[config.mk]
export PLATFORM = asap7
export DESIGN_NAME = alu_req_arbiter
export DESIGN_NICKNAME = d
export VERILOG_FILES = /design/src/rtl/alu_req_arbiter.sv
export SDC_FILE = /design/constraint.sdc
export NUM_CORES = 1
export LEC_CHECK = 0
export BUFFER_PORTS_ARGS = -buffer_cell BUFx2_ASAP7_75t_R
export CAP_MARGIN = 10
export CELL_PAD_IN_SITES_DETAIL_PLACEMENT = 2
export CELL_PAD_IN_SITES_GLOBAL_PLACEMENT = 2
export CORE_AREA = 1 1 54.1 54.3
export CORNER = BC
export DETAILED_ROUTE_END_ITERATION = 10
export DIE_AREA = 0 0 55.1 55.3
export GPL_ROUTABILITY_DRIVEN = 0
export PLACE_DENSITY_LB_ADDON = 0.1
export RECOVER_POWER = 50
export SYNTH_ARGS = -nofsm -noshare
export SYNTH_HDL_FRONTEND = slang
export SYNTH_SLANG_ARGS = --single-unit
[constraint.sdc]
# times in ps, capacitances in fF
create_clock -name clk -period 1500 [get_ports clk]
set_input_delay 75 -clock clk [delete_from_list [all_inputs] [get_ports clk]]
set_output_delay 75 -clock clk [all_outputs]
set_load 1 [all_outputs]
[src/rtl/alu_req_arbiter.sv]
// rtl/alu_req_arbiter.sv - round-robin arbiter sharing one pipelined ALU among NUM_REQ requesters
// Optional grant counter enabled by defining ALU_ARB_PERF_CNT_EN.
module alu_req_arbiter #(
    parameter int NUM_REQ = 4,
    parameter int WIDTH   = 128,
    parameter int ALU_LAT = 2
) (
    input  logic                     clk,
    input  logic                     rst,
    input  logic                     arb_en,
    input  logic [NUM_REQ-1:0]       req_valid,
    output logic [NUM_REQ-1:0]       req_ready,
    input  logic [4*NUM_REQ-1:0]     req_opcode,
    input  logic [WIDTH*NUM_REQ-1:0] req_input1,
    input  logic [WIDTH*NUM_REQ-1:0] req_input2,
    input  logic [5*NUM_REQ-1:0]     req_shift,
    output logic [3:0]               alu_opcode,
    output logic [WIDTH-1:0]         alu_input1,
    output logic [WIDTH-1:0]         alu_input2,
    output logic [4:0]               alu_shift,
    input  logic [WIDTH-1:0]         alu_result,
    input  logic                     alu_carry,
    input  logic                     alu_zero,
    input  logic                     alu_sign,
    output logic [NUM_REQ-1:0]       rsp_valid,
    output logic [WIDTH-1:0]         rsp_result,
    output logic                     rsp_carry,
    output logic                     rsp_zero,
    output logic                     rsp_sign,
    output logic                     rsp_err,
    output logic [31:0]              perf_grants
);
    localparam int IDX_W = (NUM_REQ > 1) ? $clog2(NUM_REQ) : 1;

    logic [IDX_W-1:0]   ptr;
    logic [IDX_W-1:0]   gidx;
    logic [NUM_REQ-1:0] grant;
    logic               found;
    logic               accept;
    logic [3:0]         sel_op;
    logic [WIDTH-1:0]   sel_in1;
    logic [WIDTH-1:0]   sel_in2;
    logic [4:0]         sel_sh;
    logic               sel_err;

    logic [ALU_LAT-1:0] tag_valid;
    logic [ALU_LAT-1:0] tag_err;
    logic [NUM_REQ-1:0] tag_owner [ALU_LAT];

    // First valid requester at or after ptr, wrapping past the top index.
    always_comb begin
        grant = '0;
        gidx  = '0;
        found = 1'b0;
        if (arb_en) begin
            for (int k = 0; k < NUM_REQ; k++) begin
                for (int j = 0; j < NUM_REQ; j++) begin
                    if (!found && (j == (int'(ptr) + k) % NUM_REQ) && req_valid[j]) begin
                        grant[j] = 1'b1;
                        gidx     = IDX_W'(j);
                        found    = 1'b1;
                    end
                end
            end
        end
    end

    always_comb begin
        sel_op  = '0;
        sel_in1 = '0;
        sel_in2 = '0;
        sel_sh  = '0;
        for (int j = 0; j < NUM_REQ; j++) begin
            if (grant[j]) begin
                sel_op  = req_opcode[4*j +: 4];
                sel_in1 = req_input1[WIDTH*j +: WIDTH];
                sel_in2 = req_input2[WIDTH*j +: WIDTH];
                sel_sh  = req_shift[5*j +: 5];
            end
        end
    end

    assign sel_err   = (sel_op > 4'd8) || ((sel_op == 4'd6) && (sel_in2 == '0));
    assign req_ready = grant;
    assign accept    = |grant;

    always_ff @(posedge clk or posedge rst) begin
        if (rst) begin
            ptr        <= '0;
            alu_opcode <= 4'hF;
            alu_input1 <= '0;
            alu_input2 <= '0;
            alu_shift  <= '0;
        end else if (accept) begin
            ptr        <= (gidx == IDX_W'(NUM_REQ - 1)) ? '0 : gidx + 1'b1;
            alu_opcode <= sel_op;
            alu_input1 <= sel_in1;
            alu_input2 <= sel_in2;
            alu_shift  <= sel_sh;
        end else begin
            alu_opcode <= 4'hF;
        end
    end

    // Tag pipeline tracks each issued op alongside the ALU; it never stalls.
    always_ff @(posedge clk or posedge rst) begin
        if (rst) begin
            tag_valid <= '0;
            tag_err   <= '0;
            for (int s = 0; s < ALU_LAT; s++) tag_owner[s] <= '0;
        end else begin
            tag_valid[0] <= accept;
            tag_err[0]   <= sel_err;
            tag_owner[0] <= grant;
            for (int s = 1; s < ALU_LAT; s++) begin
                tag_valid[s] <= tag_valid[s-1];
                tag_err[s]   <= tag_err[s-1];
                tag_owner[s] <= tag_owner[s-1];
            end
        end
    end

    always_ff @(posedge clk or posedge rst) begin
        if (rst) begin
            rsp_valid  <= '0;
            rsp_result <= '0;
            rsp_carry  <= 1'b0;
            rsp_zero   <= 1'b0;
            rsp_sign   <= 1'b0;
            rsp_err    <= 1'b0;
        end else if (tag_valid[ALU_LAT-1]) begin
            rsp_valid  <= tag_owner[ALU_LAT-1];
            rsp_err    <= tag_err[ALU_LAT-1];
            rsp_result <= tag_err[ALU_LAT-1] ? '0 : alu_result;
            rsp_carry  <= alu_carry & ~tag_err[ALU_LAT-1];
            rsp_zero   <= alu_zero  & ~tag_err[ALU_LAT-1];
            rsp_sign   <= alu_sign  & ~tag_err[ALU_LAT-1];
        end else begin
            rsp_valid  <= '0;
        end
    end

`ifdef ALU_ARB_PERF_CNT_EN
    always_ff @(posedge clk or posedge rst) begin
        if (rst) begin
            perf_grants <= '0;
        end else if (accept && (perf_grants != 32'hFFFF_FFFF)) begin
            perf_grants <= perf_grants + 32'd1;
        end
    end
`else
    assign perf_grants = '0;
`endif

endmodule

==> results of run 1 <==
[power by group through the flow]
stage,sequential [mW],combinational [mW],clock [mW]
global route,0.803,1.53,0.534
floorplan,0.810,0.863,0
detailed placement,0.805,1.42,0
finish,0.793,1.44,0.502
global placement,0.803,1.42,0
CTS,0.794,1.46,0.523
[cells in the final DEF, fill, tap and decap left out, drive strengths merged]
| master | count |
|---|---|
| AOI211 | 6 |
| AO31 | 1 |
| AOI22 | 5 |
| AO22 | 131 |
| DFFASRHQN | 415 |
| AND2 | 15 |
| AO21 | 263 |
| AND4 | 7 |
| OAI21 | 26 |
| NAND3 | 2 |
| AO222 | 258 |
| OR3 | 2 |
| OR2 | 138 |
| AND5 | 5 |
| INV | 426 |
| BUF | 2060 |
| OR5 | 6 |
| NOR2 | 11 |
| AO221 | 12 |
| AOI21 | 24 |
| OA211 | 5 |
| OR4 | 22 |
| TIEHI | 415 |
| CKINVDC | 2 |
| NAND2 | 14 |
| AO32 | 58 |
| TIELO | 32 |
| OA31 | 1 |
| NOR3 | 4 |
| OA21 | 136 |
| AOI221 | 1 |
| AND3 | 3 |
[registers in the layout, summed over array words and instances (netlist names)]
register	flops
tag_err	2
alu_input2	128
tag_owner	8
rsp_carry	1
rsp_err	1
rsp_sign	1
ptr	2
tag_valid	2
rsp_valid	4
rsp_result	128
alu_shift	5
alu_input1	128
alu_opcode	4
rsp_zero	1
[cells in the mapped netlist (4+ instances only)]
| library cell | count |
|---|---|
| AND4x1 | 7 |
| NOR3x1 | 4 |
| NOR2x1 | 11 |
| BUFx2 | 230 |
| AND5x1 | 5 |
| AO221x1 | 12 |
| AND2x2 | 15 |
| AO32x1 | 58 |
| AO22x1 | 131 |
| OA21x2 | 136 |
| DFFASRHQNx1 | 415 |
| AO222x2 | 258 |
| AOI22x1 | 5 |
| AO21x1 | 263 |
| OAI21x1 | 26 |
| AOI211x1 | 6 |
| OR4x1 | 22 |
| AOI21x1 | 24 |
| BUFx3 | 4 |
| OR5x1 | 6 |
| OA211x2 | 5 |
| OR2x2 | 138 |
| NAND2x1 | 14 |
| INVx1 | 415 |
[worst max-delay path, cell delays in order]
cell	delay [ps]
BUFx2	75
NOR3x1	28
AO31x2	24
OA21x2	39
BUFx3	54
BUFx3	48
AO222x2	63
AO21x1	20
OR4x1	29
NOR2x1	9
AND3x1	23
AO32x1	19
[what timing repair did]
item / 4_1_cts / 5_1_grt
hold endpoints to repair: 255 / 0
hold buffers: 382 / 0
resized for setup: 0 / 0
[logic make-up after synthesis]
group                  Yosys count  share of synthesized area, %
AO/OA/AOI/OAI                  927                          35.2
buffers and inverters          653                          10.8
flip-flops                     415                          47.5
other                            2                        0.0264
AND/OR/NAND/NOR                229                          6.41
[worst min-delay path by stage]
stage               startpoint         endpoint  slack, ps  cells past startpoint
5_1_grt         req_input2[17]   alu_input2[17]          3                      3
3_3_place_gp      tag_owner[7]     tag_owner[3]         31                      1
4_1_cts        req_input2[124]  alu_input2[124]      0.009                      3
6_report        req_input2[17]   alu_input2[17]         17                      3
2_1_floorplan       tag_err[0]       tag_err[1]         31                      1
3_5_place_dp      tag_owner[7]     tag_owner[3]         31                      1
[area by class of cell]
cell class              instances  area share [%]
repair buffers               2017            28.8
well taps                     593            3.35
clock buffers                  43            2.94
tie cells                     447            3.79
flip-flops and latches        415            30.5
inverters                     415            3.53
multi-input cells            1156            26.8
clock inverters                13           0.339
[per-layer routing]
| layer | track usage [%] | vias up | wire [um] |
|---|---|---|---|
| M3 | 17.6 | 2739 | 10800 |
| M6 | 0 | 2 | 2 |
| M4 | 6.01 | 1048 | 3290 |
| M2 | 20.2 | 21100 | 9730 |
| M5 | 5.23 | 12 | 2410 |
| M7 | 0 | - | 2 |
| M1 | - | 12200 | - |
==> metrics.yaml, run 1 <==
io_pins: 1635
dr.pass1.iters: 5
start_util_pct: 11.7
p_seq_share_pct: 29.0
grt_pass1_vias: 33800
synth_top_area_cell: "DFFASRHQNx1"
overflow: 0
cp-endpoint: "tag_err[0]"
drv_slew: 301
die-width_um: 55.1
yosys_warnings: 1
vias: 37100
clk_path_buf_depth: 3
nFillCells: 13600
nets: 5680
syn_inst: 2226
synth_area_um2: 331
worst_r2r_path_depth: 11
syn_to_final_growth_pct: 55.7
required_ps: 1562
setup_viol: 0
synth_seq_area_share_pct: 47.5
wl_um: 26300
arrival_ps: 639
drtIter0Drc: 696
hold-worst-slack_ps: 16.6
ir_drop_mv: 1.54
cts_root_buffer: "BUFx16f"
clock.fmax_mhz: 1730
powerDensity_mw_per_mm2: 5300
r2r_end: "tag_err[0]"
cts_buffers: 30
period_share_pct: 38.5
clock_power_share_pct: 18.4
cap_violations: 2
drive_gt1_share_pct: 58.3
skew_ps: 12.9
clkTransAtPathRegs_ps: 14
fp.coreArea_mm2: 0.00282
synth.area.top_cells: "DFFASRHQNx1 48%, AO222x2 14%, AO21x1 7.0%"
internal-power_mw: 1.75
diodes: 0
total_power_mw: 2.73
ys_ff_latch: 415
r2r_setup_slack_ps: 956
yosysUniqueCellTypes: 34
cts_tree: "done"
place_inst: 4659
crit_type: "input pin to flop"
violations: "capacitance limit, slew limit"
dp_slack_ps: 879
clk_latency_ps: 83
avgSynthCellArea_um2: 0.149
clock_sinks: 415
power.switching_mw: 0.985
postCtsSetupRepairBufs: 0
path_max_fanout: 62
synth_top_flop_cell: "DFFASRHQNx1"
max_slew_margin_pct: -26.7
synth_top_area_share_pct: 47.5
tightest_slew_ps: 405
async_reset_ff_share_pct: 100
viasPerCell: 7.28
cp-end-kind: "flop"
grt_first_pass_wirelength_um: 33000
outcome: "finished, violations left"
cts_max_level: 1
post-route-util_pct: 18.3
grtUsageTotal_pct: 9.85
share_comb_of_total_power_pct: 52.6
p_sw_share_pct: 36.1
final_cells: 5099
crit_path_start_kind: "input pin"
crit_start: "req_valid[0]"
num_rows: 197
grt_max_degree: 137
period_needed_ps: 577
setup_tns_ps: 0
rsz0062_at_grt: "no"
dieArea_mm2: 0.00305
stdcell_area_um2: 516
post_drt_wl_per_cell_um: 5.15
placed_area_um2: 470
hold_class: "input pin to flop"
dp_hpwl_um: 21500
ant_nets: 0
fin_ws_ps: 923
drcViolationCount: 0
hold_viol: 0
power.leakage_nw: 252
multi_input_area_um2: 138
register_area_um2: 157
io_buffers: 1602
worstReg2RegStart: "ptr[1]"
die_height_um: 55.3
Power figures use the tool's default switching activity.
==> run 2: changes to the inputs <==
clock period = 589 ps   (was 1500 ps; I/O delays follow)
==> run 2 against run 1 <==
The run still ends with capacitance limit, slew limit unresolved. Largest power group unchanged. Total power rose to 2.8 times the previous value. Worst hold slack lost 9.0 ps. Critical path type is now flop to flop. Clock power is 150% higher. Global-route usage up 0.22 points. Routed wire length is 3.5% higher. Flip-flop and latch count unchanged.
==> metrics.yaml, run 2 (synthesis results as in run 1) <==
drcViolationCount: 0
ir_drop_mv: 3.75
dieArea_mm2: 0.00305
p_sw_share_pct: 35.4
cts_tree: "done"
clock_sinks: 415
ant_nets: 0
dr.pass1.iters: 4
drive_gt1_share_pct: 66.6
nets: 6798
skew_ps: 10.5
max_slew_margin_pct: -18.6
tightest_slew_ps: 379
io_buffers: 1602
overflow: 0
cts_root_buffer: "BUFx16f"
start_util_pct: 11.7
viasPerCell: 6.75
placed_area_um2: 474
grt_first_pass_wirelength_um: 34100
syn_to_final_growth_pct: 80.4
powerDensity_mw_per_mm2: 12800
crit_start: "ptr[1]"
min_from: "req_input1[410]"
dp_slack_ps: 157
setup_tns_ps: 0
drv_slew: 164
hold_class: "input pin to flop"
cts_buffers: 30
outcome: "finished, violations left"
final_cells: 6215
crit_type: "flop to flop"
internal-power_mw: 4.95
crit_path_start_kind: "flop"
grt_max_degree: 137
p_seq_share_pct: 26.4
vias: 42000
cap_violations: 1
arrival_ps: 523
io_pins: 1635
period_needed_ps: 451
grt_pass1_vias: 36900
hold_viol: 0
clk_latency_ps: 79
wl_um: 27200
path_max_fanout: 50
required_ps: 661
place_inst: 4687
clock.fmax_mhz: 2220
share_comb_of_total_power_pct: 57.4
post_drt_wl_per_cell_um: 4.38
dp_hpwl_um: 22100
period_share_pct: 76.6
top_regs: "alu_input1: 128 flops, alu_input2: 128 flops, rsp_result: 128 flops"
rsz0062_at_grt: "no"
clock_power_share_pct: 16.2
die-width_um: 55.1
power.leakage_nw: 302
clk_path_buf_depth: 3
final_cell_mix: "3090 x BUFx2, 415 x DFFASRHQNx1, 415 x TIEHIx1, 414 x INVx1, 263 x AO21x1"
cts_max_level: 1
worstReg2RegStart: "ptr[1]"
fp.coreArea_mm2: 0.00282
diodes: 0
violations: "capacitance limit, slew limit"
setup_viol: 0
postCtsSetupRepairBufs: 0
clkTransAtPathRegs_ps: 14
drtIter0Drc: 799
stdcell_area_um2: 597
cp-end-kind: "flop"
layout_commonest_cell: "BUFx2"
power.switching_mw: 2.72
num_rows: 197
grtUsageTotal_pct: 10.1
fin_ws_ps: 138
die_height_um: 55.3
run 2: cell types whose count changed in the layout (fill, tap and decap cells not counted), moves of 2 or more:
cell / before / now
INVx4: 5 / 2
BUFx3: 17 / 32
BUFx8: 6 / 4
BUFx6f: 8 / 18
INVx5: 2 / 5
BUFx12: 5 / 1
BUFx16f: 5 / 3
BUFx2: 1992 / 3090
run 2: area by class of cell:
class	count	area, um2
Timing Repair Buffer	3135	230
Clock buffer	41	14.5
Fill cell	14800	2220
Tap cell	593	17.3
Multi-Input combinational cell	1156	138
Inverter	415	18.2
Clock inverter	13	1.92
Tie cell	447	19.6
Sequential cell	415	157
run 2: critical path, cell delays in order, from the launching register on:
cell and delay [ps]:
DFFASRHQNx1 66, OAI21x1 15, OA211x2 77, BUFx6f 41, BUFx6f 32, AO222x2 52
AO21x1 17, BUFx2 14, OR2x2 15, BUFx2 14, OA21x2 12
run 2: stage by stage:
stage | power [mW] | utilization [%] | hold slack, ps
floorplan | 4.24 | - | 30.8
global placement | 5.70 | 16.8 | 31.1
detailed placement | 5.70 | 16.8 | 31.3
CTS | 7.60 | 19.8 | -53.1
global route | 8.03 | 21.2 | -0.235
finish | 7.66 | 21.2 | 7.54
run 2: worst paths after layout:
kind,depth (start not counted),end,slack [ps]
setup reg to reg,10,alu_input1[56],138
max in group asynchronous,9,alu_input2[17],335
setup / recovery,10,alu_input1[56],138
min in group asynchronous,7,alu_input2[82],50
hold / removal,5,alu_input1[26],8
hold reg to reg,1,rsp_valid[1],26
run 2: routing by layer:
| layer | vias to the layer above | track usage [%] | wire length [um] |
|---|---|---|---|
| M7 | - | 0 | 17 |
| M6 | 2 | 0 | 2 |
| M2 | 23600 | 19.8 | 9700 |
| M1 | 14400 | - | - |
| M4 | 1069 | 6.10 | 3250 |
| M5 | 16 | 4.89 | 2050 |
| M3 | 2868 | 19.1 | 12200 |
run 2: what timing repair did:
item | CTS | global route
hold endpoints to repair | 469 | 309
setup endpoints to repair | 0 | 0
hold buffers | 949 | 523
run 2: power groups by stage:
stage | Combinational (mW) | Sequential (mW) | Clock [mW]
after CTS | 4.29 | 2.02 | 1.29
after floorplan | 2.20 | 2.04 | 0
after global routing | 4.67 | 2.05 | 1.31
after global placement | 3.66 | 2.05 | 0
after detailed placement | 3.65 | 2.05 | 0
final | 4.40 | 2.02 | 1.24
